==> config.mk <==
export PLATFORM = asap7
export DESIGN_NAME = gpio16_wb
export DESIGN_NICKNAME = d
export VERILOG_FILES = /design/src/rtl/gpio16_wb.sv
export SDC_FILE = /design/constraint.sdc
export NUM_CORES = 1
export LEC_CHECK = 0
export ABC_CLOCK_PERIOD_IN_PS = 505
export BUFFER_PORTS_ARGS = -buffer_cell BUFx2_ASAP7_75t_R
export CORE_MARGIN = 2.5
export CORE_UTILIZATION = 30
export CORNER = BC
export DETAILED_ROUTE_END_ITERATION = 10
export GPL_ROUTABILITY_DRIVEN = 0
export HOLD_SLACK_MARGIN = 3.0
export PLACE_DENSITY = 0.61
export SYNTH_ARGS = -nofsm -noshare
export SYNTH_HDL_FRONTEND = slang
export SYNTH_SLANG_ARGS = --single-unit
==> constraint.sdc <==
# times in ps, capacitances in fF
create_clock -name wb_clk_i -period 505 [get_ports wb_clk_i]
set_clock_uncertainty 20 [all_clocks]
set_input_delay 25.25 -clock wb_clk_i [delete_from_list [all_inputs] [get_ports wb_clk_i]]
set_output_delay 25.25 -clock wb_clk_i [all_outputs]
set_load 2 [all_outputs]
==> src/rtl/gpio16_wb.sv <==
// Wishbone-slave GPIO controller: per-pin direction/output registers, 2-flop input sync, edge IRQs with sticky W1C status.
// Latency: ack and read data registered one clock after a valid access; pad change readable after 2 clocks, irq after 3.
// Backpressure: none; every address hit is acked, ack self-clears so each transfer occupies at least 2 cycles.
//
// Optional feature macro: GPIO_DEBOUNCE_EN inserts a per-pin stability filter (DEBOUNCE_CYCLES clocks) after the synchroniser.
// Ports:
//   wb_clk_i, wb_rst_n          clock, asynchronous active-low reset
//   wbs_cyc/stb/we/sel/adr/dat  wishbone slave request, wbs_ack_o/wbs_dat_o response
//   io_in, io_out, io_oeb       pad input, pad output value, pad output-enable (active-low)
//   irq                         level interrupt, OR of enabled sticky status bits
module gpio16_wb #(
    parameter int unsigned NPINS           = 16,
    parameter logic [31:0] BASE_ADDR       = 32'h3000_0000,
    parameter int unsigned DEBOUNCE_CYCLES = 4
) (
    input  logic             wb_clk_i,
    input  logic             wb_rst_n,
    input  logic             wbs_cyc_i,
    input  logic             wbs_stb_i,
    input  logic             wbs_we_i,
    input  logic [3:0]       wbs_sel_i,
    input  logic [31:0]      wbs_adr_i,
    input  logic [31:0]      wbs_dat_i,
    output logic             wbs_ack_o,
    output logic [31:0]      wbs_dat_o,
    input  logic [NPINS-1:0] io_in,
    output logic [NPINS-1:0] io_out,
    output logic [NPINS-1:0] io_oeb,
    output logic             irq
);

    // Word indices within the 256-byte window
    localparam logic [5:0] W_DATA_IN  = 6'd0;
    localparam logic [5:0] W_DATA_OUT = 6'd1;
    localparam logic [5:0] W_DIR      = 6'd2;
    localparam logic [5:0] W_IRQ_EN   = 6'd3;
    localparam logic [5:0] W_IRQ_STAT = 6'd4;
    localparam logic [5:0] W_EDGE_SEL = 6'd5;

    if (NPINS < 1 || NPINS > 32) begin : g_bad_npins
        $error("gpio16_wb: NPINS must be 1..32");
    end
    if (DEBOUNCE_CYCLES < 2 || DEBOUNCE_CYCLES > 255) begin : g_bad_debounce
        $error("gpio16_wb: DEBOUNCE_CYCLES must be 2..255");
    end

    logic             r_ack;
    logic [31:0]      r_dat;
    logic [NPINS-1:0] r_data_out;
    logic [NPINS-1:0] r_dir;
    logic [NPINS-1:0] r_irq_en;
    logic [NPINS-1:0] r_irq_stat;
    logic [NPINS-1:0] r_edge_sel;
    logic [NPINS-1:0] r_sync1;
    logic [NPINS-1:0] r_sync2;
    logic [NPINS-1:0] r_prev;

    logic             w_hit;
    logic             w_valid;
    logic             w_wr;
    logic [5:0]       w_word;
    logic [31:0]      w_rdata;
    logic [NPINS-1:0] w_pin;
    logic [NPINS-1:0] w_edge;
    logic [NPINS-1:0] w_w1c;
    logic             w_unused_adr;

    // Byte-lane merge of write data into an NPINS-wide register; bits above NPINS are dropped.
    function automatic logic [NPINS-1:0] f_merge(input logic [NPINS-1:0] old_val,
                                                 input logic [31:0]      wdat,
                                                 input logic [3:0]       sel);
        logic [31:0] v;
        v = 32'(old_val);
        for (int b = 0; b < 4; b++) begin
            if (sel[b]) v[8*b +: 8] = wdat[8*b +: 8];
        end
        return v[NPINS-1:0];
    endfunction

    assign w_hit        = (wbs_adr_i[31:8] == BASE_ADDR[31:8]);
    // ~r_ack blocks the cycle right after an ack, so a held request is not serviced twice
    assign w_valid      = wbs_cyc_i & wbs_stb_i & w_hit & ~r_ack;
    assign w_wr         = w_valid & wbs_we_i;
    assign w_word       = wbs_adr_i[7:2];
    assign w_unused_adr = ^wbs_adr_i[1:0];

`ifdef GPIO_DEBOUNCE_EN
    // Filtered value follows sync2 only after it has disagreed for DEBOUNCE_CYCLES consecutive clocks
    logic [NPINS-1:0] r_filt;
    logic [7:0]       r_cnt [NPINS];

    always_ff @(posedge wb_clk_i or negedge wb_rst_n) begin
        if (!wb_rst_n) begin
            r_filt <= '0;
            for (int i = 0; i < NPINS; i++) r_cnt[i] <= '0;
        end else begin
            for (int i = 0; i < NPINS; i++) begin
                if (r_sync2[i] == r_filt[i]) begin
                    r_cnt[i] <= '0;
                end else if (r_cnt[i] == 8'(DEBOUNCE_CYCLES - 1)) begin
                    r_filt[i] <= r_sync2[i];
                    r_cnt[i]  <= '0;
                end else begin
                    r_cnt[i] <= r_cnt[i] + 8'd1;
                end
            end
        end
    end

    assign w_pin = r_filt;
`else
    assign w_pin = r_sync2;
`endif

    assign w_edge = (r_edge_sel & w_pin & ~r_prev) | (~r_edge_sel & ~w_pin & r_prev);
    assign w_w1c  = (w_wr && w_word == W_IRQ_STAT) ? f_merge('0, wbs_dat_i, wbs_sel_i) : '0;

    always_comb begin
        w_rdata = '0;
        case (w_word)
            W_DATA_IN:  w_rdata = 32'(w_pin);
            W_DATA_OUT: w_rdata = 32'(r_data_out);
            W_DIR:      w_rdata = 32'(r_dir);
            W_IRQ_EN:   w_rdata = 32'(r_irq_en);
            W_IRQ_STAT: w_rdata = 32'(r_irq_stat);
            W_EDGE_SEL: w_rdata = 32'(r_edge_sel);
            default:    w_rdata = '0;
        endcase
    end

    always_ff @(posedge wb_clk_i or negedge wb_rst_n) begin
        if (!wb_rst_n) begin
            r_ack      <= 1'b0;
            r_dat      <= '0;
            r_data_out <= '0;
            r_dir      <= '0;
            r_irq_en   <= '0;
            r_irq_stat <= '0;
            r_edge_sel <= '0;
            r_sync1    <= '0;
            r_sync2    <= '0;
            r_prev     <= '0;
        end else begin
            r_ack   <= w_valid;
            r_dat   <= (w_valid && !wbs_we_i) ? w_rdata : '0;
            r_sync1 <= io_in;
            r_sync2 <= r_sync1;
            r_prev  <= w_pin;
            if (w_wr && w_word == W_DATA_OUT) r_data_out <= f_merge(r_data_out, wbs_dat_i, wbs_sel_i);
            if (w_wr && w_word == W_DIR)      r_dir      <= f_merge(r_dir, wbs_dat_i, wbs_sel_i);
            if (w_wr && w_word == W_IRQ_EN)   r_irq_en   <= f_merge(r_irq_en, wbs_dat_i, wbs_sel_i);
            if (w_wr && w_word == W_EDGE_SEL) r_edge_sel <= f_merge(r_edge_sel, wbs_dat_i, wbs_sel_i);
            // Clear first, then OR in new edges: a simultaneous edge keeps the bit set
            r_irq_stat <= (r_irq_stat & ~w_w1c) | w_edge;
        end
    end

    assign wbs_ack_o = r_ack;
    assign wbs_dat_o = r_dat;
    assign io_out    = r_data_out;
    assign io_oeb    = ~r_dir;
    assign irq       = |(r_irq_stat & r_irq_en);

endmodule

### Yosys cells after proc, flatten, opt, wreduce, memory -nomap -nowiden

Cells that the tools add are included.

* register bits: 161
* input bits: 89
* output and inout bits: 66

* equality and inequality tests: 6
* multiplexer cells: 5
* bitwise logic cells: 18
* reductions and logical operators: 17

Operators by type and width (number)
* 16-bit AND: 6
* 16-bit case mux with 6 select lines: 1
* 16-bit inverter: 5
* 32-bit two-way mux: 1
* 16-bit OR: 2
* 24-bit by 22-bit == test with 1-bit output, second input constant: 1
* 16-bit two-way mux: 1
* 8-bit two-way mux: 2
* 2-bit AND reduction: 8
* 16-bit OR reduction: 1
* 6-bit by 2-bit == test with 1-bit output, second input constant: 2
* 6-bit by 3-bit == test with 1-bit output, second input constant: 2
* 6-bit by 1-bit == test with 1-bit output, second input constant: 1
* 1-bit logical AND: 6
* 6-bit zero test: 1
* 1-bit AND: 4
* 1-bit zero test: 1
* 1-bit inverter: 1

### Depth between registers and ports, before layout

Gate-level depths: netlist (run 1).

* depth after elaboration: 9
* gate-level depth with buffers: 7
* gate-level depth less buffers: 5

### Worst setup path before layout (run 1)

No wires, ideal clock.

* path kind: input -> register
* start point: in wbs_adr_i[21]
* end point: reg r_edge_sel[0]
* setup time: 14.8 ps
* arrival time: 187.2 ps
* required time: 470.2 ps
* setup slack: 283.0 ps
* stages on the path: 7
* buffers on the path: 2
* cell sequence: OR4x1 > OR5x1 > OR5x1 > BUFx6f > BUFx12f > NOR2x1 > AO21x1

* longest elaborated chain between the ends: 6

Ends and longest elaborated chain
* start, declared: line 22 `input logic [31:0] wbs_adr_i,`
* 24-bit by 22-bit == test with 1-bit output: line 80 `assign w_hit = (wbs_adr_i[31:8] == BASE_ADDR[31:8]);`
* 1-bit AND (2 in series): line 82 `assign w_valid = wbs_cyc_i & wbs_stb_i & w_hit & ~r_ack;`
* 1-bit AND: line 83 `assign w_wr = w_valid & wbs_we_i;`
* 1-bit logical AND: line 152 `if (w_wr && w_word == W_EDGE_SEL) r_edge_sel <= f_merge(r_edge_sel, wbs_dat_i, wbs_sel_i);`
* 2-bit AND reduction (no source line)
* end signal, assigned: line 152
* end, declared: line 53 `logic [NPINS-1:0] r_edge_sel;`

Every way passes these cells.
A chain may end at the register's enable or synchronous reset.

### Worst setup path after layout (run 1)

* start point: reg r_ack (netlist: wbs_ack_o)
* end point: reg r_irq_stat[14]

* longest elaborated chain between the ends: 8

Ends and longest elaborated chain
* start, declared: line 47 `logic r_ack;`
* start signal, assigned: line 144 `r_ack <= w_valid;`
* 1-bit inverter: line 82
* 1-bit AND: line 82
* 1-bit AND: line 83
* 1-bit logical AND: line 116 `assign w_w1c = (w_wr && w_word == W_IRQ_STAT) ? f_merge('0, wbs_dat_i, wbs_sel_i) : '0;`
* 16-bit two-way mux: line 116
* 16-bit inverter: line 154 `r_irq_stat <= (r_irq_stat & ~w_w1c) | w_edge;`
* 16-bit AND: line 154
* 16-bit OR: line 154
* end signal, assigned: line 154
* end, declared: line 52 `logic [NPINS-1:0] r_irq_stat;`

Every way passes these cells.

==> flow_summary.json, run 1 <==
{
  "crit_slowest_cell": "OR5x1",
  "core-area_sq_um": 320.4,
  "antenna_cells": 0,
  "whs_ps": 4.544,
  "wl_per_cell_um": 2.136,
  "htree_levels": 4,
  "max-cap-violations": 0,
  "synth_area_sq_um": 97.83,
  "netlist_instances": 627,
  "antenna_left": 0,
  "numClockSinks": 145,
  "worstSkewPairLatency_ps": 64,
  "p_int_uw": 643.7,
  "r2r_start": "wbs_ack_o",
  "grt_pass1_wl_um": 3913,
  "crit_fanout": 29,
  "switchingPower_uw": 222.2,
  "synth_cell_types": 25,
  "grt_start_max_net_pins": 61,
  "worst_setup_path_start_kind": "flip-flop",
  "grt-busiest-layer": "M2",
  "dieHeight_um": 23.06,
  "timing_worst_setup_path_type": "reg2reg",
  "clock_path_buffers": 2,
  "synth.ff_latch_count": 145,
  "min_period_ps": 316.1,
  "cts_resized": 0,
  "use_m3": 0.1169,
  "yosys_warnings": 1,
  "cellLeakagePower_nw": 68.80,
  "worstReg2RegEnd": "r_irq_stat[14]",
  "placed_cells": 998,
  "p_comb_frac": 0.093,
  "crit_chain": "INVx1, OR5x1, OR5x1, BUFx3, OR3x1, AO221x2",
  "grt.total_usage": 0.05886,
  "vias": 7538,
  "initial_utilization": 0.3053,
  "hold_viol_final": 0,
  "hp-start": "wbs_dat_i[15]",
  "drt_iter0_drc": 175,
  "r2r_cells": 6,
  "worst_setup_path_end_kind": "flip-flop",
  "grt_overflow_total": 0,
  "outcome": "finished clean",
  "timing.setup.tns_ps": 0,
  "grt_use_m2": 0.1268,
  "p_per_area_nw_per_um2": 6500,
  "wirelength_um": 2604,
  "instances_no_fill": 1219,
  "ioPinCount": 155,
  "fin_util": 0.4157,
  "fp.dieW_um": 23.06,
  "setup_viol": 0,
  "p_seq_frac": 0.388,
  "cp_common_cell": "OR5x1",
  "cts_tree": "done",
  "clkPwrFrac": 0.519,
  "hold_path_end": "r_dir[15]",
  "arrival_ps": 353,
  "layout.nets": 1164,
  "hold_class": "in2reg",
  "drt-vias-per-instance": 6.184,
  "dp_hpwl_um": 1779,
  "io_buffer_count": 118,
  "synth_seq_area_share": 0.5618,
  "syn_to_final_growth_pct": 36.17,
  "slew_viol_final": 0,
  "row_count": 66,
  "irDropWorstVdd_v": 0.002490,
  "drc": 0,
  "drive_above_1_share": 0.4011,
  "m4_usage": 0.02610,
  "cts_root_buffer": "BUFx4",
  "rsz0062_at_grt": "no",
  "fmax_mhz": 3163,
  "cp.required_ps": 542,
  "grt_pass1_vias": 6998,
  "holdBufCountCts": 189,
  "first_pass_iters": 3,
  "r2r_setup_slack_ps": 189,
  "avgSynthCellArea_sq_um": 0.1560,
  "cts_buffers": 17,
  "clk_pin_slew_worst_paths_ps": 13,
  "power.total_uw": 865.9,
  "worstMarginPinSlew_ps": 204.7,
  "relSlewSlack": 0.3602,
  "cts_setup_buffers": 0,
  "min_path_cells": 7,
  "finalCritPeriodShare": 0.6260,
  "die_area_sq_um": 531.7,
  "cp_slowest_stage_delay_ps": 90,
  "swShare": 0.2566
}
[how the worst max path moves through the flow]
stage / from / end / slack (ps) / depth (start not counted)
floorplan: wbs_adr_i[21] / r_edge_sel[0] / 283 / 7
finish: wbs_ack_o / r_irq_stat[14] / 189 / 6
global route: wbs_ack_o / io_out[11] / 178 / 6
global placement: wbs_adr_i[21] / r_irq_stat[12] / 177 / 7
CTS: wbs_ack_o / r_irq_stat[14] / 189 / 6
detailed placement: wbs_adr_i[21] / r_irq_stat[12] / 177 / 7
[sequential cells by signal, indices dropped and copies added, names as in the netlist]
register,cells
r_edge_sel,16
wbs_dat_o,16
r_dir,16
io_out,16
r_sync2,16
wbs_ack_o,1
r_sync1,16
r_prev,16
r_irq_en,16
r_irq_stat,16
[cells by family after synthesis]
group,after synthesis,share of synthesized area
compound gates,159,0.2021
simple gates,155,0.1417
buf+inv,166,0.09344
flops,145,0.5618
other cells,2,0.0008942
[layer usage]
| layer | vias to the layer above | routed length [um] |
|---|---|---|
| M5 | 0 | 91 |
| M1 | 2833 | - |
| M4 | 86 | 261 |
| M2 | 4194 | 990 |
| M7 | - | 0 |
| M3 | 425 | 1260 |
| M6 | 0 | 0 |
[power groups by stage]
stage	combinational [mW]	sequential [mW]	clock, mW
after floorplan	0.0291	0.342	0
after global placement	0.0508	0.343	0
after detailed placement	0.0511	0.343	0
after CTS	0.0797	0.336	0.454
after global routing	0.0858	0.336	0.468
final	0.0805	0.336	0.450
[cell type report]
type,count,area [sq um]
Tie cell,161,7.042
Multi-Input combinational cell,314,33.64
Tap cell,132,3.849
Timing Repair Buffer,314,22.99
Clock inverter,6,0.4957
Inverter,122,5.336
Clock buffer,25,4.899
Sequential cell,145,54.97
Fill cell,1683,187.2
[placed cells by master (no fill, tap or decap), types with 3 or more instances in the layout]
cell type | netlist | final
AO221x1 | 8 | 8
INVx4 | 0 | 4
OR3x1 | 65 | 65
OR4x1 | 9 | 9
TIELOx1 | 1 | 16
AO21x1 | 22 | 22
AND3x1 | 32 | 32
BUFx12 | 0 | 4
NOR2x1 | 38 | 38
INVx1 | 122 | 122
TIEHIx1 | 1 | 145
BUFx2 | 35 | 308
BUFx10 | 0 | 16
OAI21x1 | 40 | 40
OR5x1 | 3 | 3
DFFASRHQNx1 | 145 | 145
AO221x2 | 8 | 8
NAND2x1 | 3 | 3
OA21x2 | 24 | 24
BUFx8 | 0 | 3
BUFx3 | 5 | 7
OA22x2 | 56 | 56
[cell usage after synthesis]
cell type,count,area [sq um]
AND2x2,1,0.08748
AND3x1,32,2.799
AND4x1,2,0.2041
AO21x1,22,1.925
AO221x1,8,1.166
AO221x2,8,1.283
AOI21x1,1,0.1166
BUFx12f,2,0.5249
BUFx2,35,2.552
BUFx3,5,0.4374
BUFx6f,2,0.2916
DFFASRHQNx1,145,54.97
INVx1,122,5.336
NAND2x1,3,0.2624
NOR2x1,38,3.324
NOR2x2,1,0.1458
OA21x2,24,2.449
OA22x2,56,8.165
OAI21x1,40,4.666
OR2x2,1,0.08748
OR3x1,65,5.686
OR4x1,9,0.9185
OR5x1,3,0.3499
TIEHIx1,1,0.04374
TIELOx1,1,0.04374
[worst max-delay path, delay by kind of cell (launching register included)]
| family | cells | cell delay (ps) |
|---|---|---|
| and+or+nand+nor | 3 | 151 |
| buffers and inverters | 2 | 57 |
| DFF | 1 | 40 |
| AOI/OAI and AO/OA | 1 | 26 |
[stage by stage]
stage	worst slack, ps	area [sq um]
after global routing	177.8	133.2
after CTS	189.4	133.1
after detailed placement	177.1	114.0
after global placement	177.3	114.0
final	188.9	133.2
after floorplan	283.0	104.8
Power figures use the tool's default switching activity.
==> run 2: changes to the inputs <==
ABC_CLOCK_PERIOD_IN_PS = 295   (was 505)
clock period = 295 ps   (was 505 ps; I/O delays follow)
==> flow_summary.json, run 2 (synthesized netlist as in run 1, its figures left out) <==
{
  "syn_to_final_growth_pct": 39.28,
  "worstSkewPairLatency_ps": 64,
  "fillers": 1680,
  "slew_viol_final": 0,
  "ioPinCount": 155,
  "row_count": 66,
  "wirelength_um": 2621,
  "drive_above_1_share": 0.4244,
  "antenna_left": 0,
  "hold_viol_final": 0,
  "grt.total_usage": 0.05942,
  "fmax_mhz": 4005,
  "timing.setup.tns_ps": 0,
  "htree_levels": 4,
  "final_area_sq_um": 136.3,
  "cp_common_cell": "OR5x1",
  "timing_worst_setup_path_type": "reg2reg",
  "outcome": "finished clean",
  "dieHeight_um": 23.06,
  "io_buffer_count": 118,
  "clock_path_buffers": 2,
  "drt_iter0_drc": 198,
  "final_common_cell": "BUFx2",
  "irDropWorstVdd_v": 0.004252,
  "p_per_area_nw_per_um2": 10580,
  "worst_setup_path_end_kind": "flip-flop",
  "mostFrequentLayoutCells": "342 x BUFx2, 145 x DFFASRHQNx1, 145 x TIEHIx1, 122 x INVx1, 65 x OR3x1",
  "clk_pin_slew_worst_paths_ps": 12,
  "max-cap-violations": 0,
  "worstMarginPinSlew_ps": 184.3,
  "fp.dieW_um": 23.06,
  "grt_pass1_vias": 7158,
  "cts_buffers": 17,
  "whs_ps": 5.201,
  "grt_start_max_net_pins": 81,
  "drt-vias-per-instance": 6.126,
  "cts_resized": 0,
  "cp.required_ps": 323,
  "cts_setup_buffers": 0,
  "layout.nets": 1208,
  "min_period_ps": 249.7,
  "relSlewSlack": 0.4241,
  "arrival_ps": 278,
  "cts_tree": "done",
  "cellLeakagePower_nw": 71.72,
  "initial_utilization": 0.3053,
  "holdBufCountCts": 209,
  "crit_chain": "INVx1, OR5x1, OR5x1, NOR2x1, AO21x1, BUFx2",
  "cts_root_buffer": "BUFx4",
  "first_pass_iters": 4,
  "numClockSinks": 145,
  "die_area_sq_um": 531.7,
  "vias": 7737,
  "core-area_sq_um": 320.4,
  "rsz0062_at_grt": "no",
  "crit_fanout": 8,
  "antenna_cells": 0,
  "drc": 0,
  "grt_overflow_total": 0,
  "hold_class": "in2reg",
  "setup_viol": 0,
  "worst_setup_path_start_kind": "flip-flop",
  "crit_slowest_cell": "OR5x1",
  "dp_hpwl_um": 1824,
  "wl_per_cell_um": 2.075,
  "grt_pass1_wl_um": 3973,
  "place_area_sq_um": 115.0,
  "cp_slowest_stage_delay_ps": 50,
  "finalCritPeriodShare": 0.8464
}
run 2: cell count changes in the layout (fill, tap and decap cells not counted), sizes merged:
| cell | before | now |
|---|---|---|
| INV | 128 | 132 |
| BUF | 339 | 379 |
run 2: metrics by stage:
| step | total power [mW] | utilization | instances | setup slack [ps] |
|---|---|---|---|---|
| after CTS | 1.445 | 0.4218 | 1248 | 43.64 |
| after global placement | 0.6742 | 0.3588 | 1008 | 43.16 |
| after floorplan | 0.6351 | - | 786 | 75.07 |
| after global routing | 1.483 | 0.4252 | 1263 | 37.25 |
| after detailed placement | 0.6751 | 0.3588 | 1008 | 41.69 |
| final | 1.442 | 0.4252 | 1263 | 45.31 |
run 2: final timing paths:
kind | slack, ps | from | to | cells after the start
hold reg to reg | 9 | r_sync1[14] | r_sync2[14] | 1
hold / removal | 5 | wbs_dat_i[13] | io_out[13] | 7
max in group asynchronous | 167 | wb_rst_n | r_prev[2] | 8
min in group asynchronous | 7 | wb_rst_n | r_sync1[11] | 8
setup reg to reg | 45 | wbs_ack_o | r_edge_sel[3] | 6
setup / recovery | 45 | wbs_ack_o | r_edge_sel[3] | 6
run 2: worst max-delay path: cells and delay by family (launching register included):
kind | cells | cell delay, ps
AOI/OAI and AO/OA | 1 | 21
buffers and inverters | 2 | 21
DFF | 1 | 39
and+or+nand+nor | 3 | 129
run 2: area by class of cell:
class	instances	area [sq um]	share of cell area
inverters	122	5.336	0.03916
multi-input cells	314	33.64	0.2468
clock inverters	10	0.8894	0.006527
flip-flops and latches	145	54.97	0.4034
well taps	132	3.849	0.02825
repair buffers	358	26.46	0.1942
tie cells	161	7.042	0.05168
clock buffers	21	4.082	0.02996
run 2: per-layer routing:
layer,track usage,wire (um),vias up,share of wire
M6,0,0,0,0
M1,-,-,2921,-
M3,0.1187,1285,421,0.49
M2,0.1253,968,4305,0.37
M4,0.02806,265,90,0.10
M7,0,0,-,0
M5,0.01774,101,0,0.039
run 2: report_power, final:
part           switching (mW)  leakage (nW)  internal, mW  total [mW]
clock                   0.314          4.53         0.405       0.720
combinational          0.0752          50.1        0.0720       0.147
sequential            0.00893          17.1         0.566       0.575
total                   0.398          71.7          1.04        1.44
==> run 3: changes to the inputs <==
ABC_CLOCK_PERIOD_IN_PS = 228   (was 295)
PLACE_DENSITY = 0.63   (was 0.61)
clock period = 228 ps   (was 295 ps; I/O delays follow)
==> flow_summary.json, run 3 (synthesized netlist as in run 1, its figures left out) <==
{
  "grt.total_usage": 0.05993,
  "layout.nets": 1265,
  "worst_setup_path_start_kind": "flip-flop",
  "cp.required_ps": 265,
  "place_ws_ps": -8.326,
  "row_count": 66,
  "placed_cells": 1020,
  "clk_pin_slew_worst_paths_ps": 12,
  "violations": "setup timing",
  "whs_ps": 5.733,
  "grt-busiest-layer": "M2",
  "initial_utilization": 0.3053,
  "drt_iter0_drc": 180,
  "setup_viol": 11,
  "cts_tree": "done",
  "grt_start_max_net_pins": 49,
  "clock_path_buffers": 2,
  "first_pass_iters": 3,
  "worst_setup_path_end_kind": "flip-flop",
  "syn_to_final_growth_pct": 45.44,
  "p_per_area_nw_per_um2": 13550,
  "wirelength_um": 2703,
  "relSlewSlack": 0.6796,
  "outcome": "complete, but fails checks",
  "fp.dieW_um": 23.06,
  "cellLeakagePower_nw": 78.56,
  "slew_viol_final": 0,
  "timing_worst_setup_path_type": "reg2reg",
  "grt_use_m2": 0.1313,
  "rsz0062_at_grt": "yes",
  "drc": 0,
  "hold_class": "in2reg",
  "hold_viol_final": 0,
  "ioPinCount": 155,
  "fmax_mhz": 4322,
  "mostFrequentLayoutCells": "383 x BUFx2, 145 x DFFASRHQNx1, 145 x TIEHIx1, 122 x INVx1, 65 x OR3x1",
  "p_comb_frac": 0.109,
  "worstMarginPinSlew_ps": 102.5,
  "use_m3": 0.1186,
  "dieHeight_um": 23.06,
  "die_area_sq_um": 531.7,
  "grt_overflow_total": 0,
  "grt_pass1_wl_um": 4048,
  "antenna_cells": 0,
  "finalCritPeriodShare": 1.015,
  "irDropWorstVdd_v": 0.005444,
  "min_period_ps": 231.3,
  "switchingPower_uw": 521.3,
  "crit_fanout": 13,
  "final_common_cell": "BUFx2",
  "numClockSinks": 145,
  "worstSkewPairLatency_ps": 64,
  "setup_ws_ps": -3.350,
  "clkPwrFrac": 0.506,
  "p_int_mw": 1.407,
  "core-area_sq_um": 320.4,
  "swShare": 0.2703,
  "arrival_ps": 268,
  "grt_pass1_vias": 7392,
  "dp_hpwl_um": 1878,
  "drt-vias-per-instance": 6.121,
  "m4_usage": 0.02530,
  "max-cap-violations": 0,
  "io_buffer_count": 118,
  "instances_no_fill": 1321,
  "htree_levels": 4,
  "antenna_left": 0,
  "drive_above_1_share": 0.4558,
  "cts_buffers": 17,
  "cts_root_buffer": "BUFx4",
  "wl_per_cell_um": 2.046,
  "vias": 8086,
  "p_seq_frac": 0.385
}
==> run 3: cell types whose count changed in the layout (fill, tap and decap cells not counted), moves of 3 or more <==
cell | before | now
BUFx2 | 342 | 383
BUFx3 | 15 | 12
BUFx6f | 2 | 18
NOR2x1 | 38 | 35
NOR2x2 | 1 | 4
==> run 3: final timing paths <==
check / slack (ps) / cells after the start / start / end
setup reg to reg: -3 / 6 / wbs_ack_o / r_irq_stat[9]
setup / recovery: -3 / 6 / wbs_ack_o / r_irq_stat[9]
min in group asynchronous: 11 / 8 / wb_rst_n / wbs_dat_o[14]
hold reg to reg: 7 / 1 / r_sync1[14] / r_sync2[14]
hold / removal: 6 / 7 / wbs_dat_i[6] / io_out[6]
max in group asynchronous: 126 / 8 / wb_rst_n / r_sync1[6]
==> run 3: power by group through the flow <==
stage               registers [mW]  logic, mW  clock network [mW]
CTS                          0.743      0.190               0.985
global route                 0.743      0.224                1.01
global placement             0.759      0.114                   0
detailed placement           0.759      0.115                   0
finish                       0.743      0.211               0.975
floorplan                    0.757     0.0645                   0
==> run 3: timing repair <==
item / 4_1_cts / 5_1_grt
hold endpoints to repair: 258 / 19
resized for setup: 1 / 10
hold buffers: 211 / 53
setup buffers: 0 / 2
endpoints found under the setup margin: 30 / 83
pin swaps: 0 / 6
cloned: 0 / 3
==> run 3: through the flow <==
step	util	TNS (ps)	area (sq um)	power (mW)
3_5_place_dp	0.3648	-162.2	116.9	0.8739
5_1_grt	0.4440	-292.0	142.3	1.981
6_report	0.4440	-11.46	142.3	1.928
4_1_cts	0.4295	-74.57	137.6	1.917
2_1_floorplan	-	0	104.8	0.8217
3_3_place_gp	0.3648	-113.3	116.9	0.8729
==> run 3: layout make-up <==
class                   count  area, sq um
fillers                  1666        178.2
inverters                 122        5.336
well taps                 132        3.849
clock inverters            10       0.8748
clock buffers              22        4.418
flip-flops and latches    145        54.97
repair buffers            415        31.97
multi-input cells         314        33.83
tie cells                 161        7.042
==> run 3: critical path: stages (launching register included) <==
cell         delay [ps]
DFFASRHQNx1          39
INVx1                 8
OR5x1                32
OR5x2                50
BUFx4f               26
OR3x1                23
AO221x1              22
==> run 3: metal layers <==
| layer | routed length (um) | vias to the layer above |
|---|---|---|
| M1 | - | 3036 |
| M2 | 992 | 4454 |
| M3 | 1313 | 517 |
| M4 | 319 | 79 |
| M5 | 78 | 0 |
| M6 | 0 | 0 |
| M7 | 0 | - |
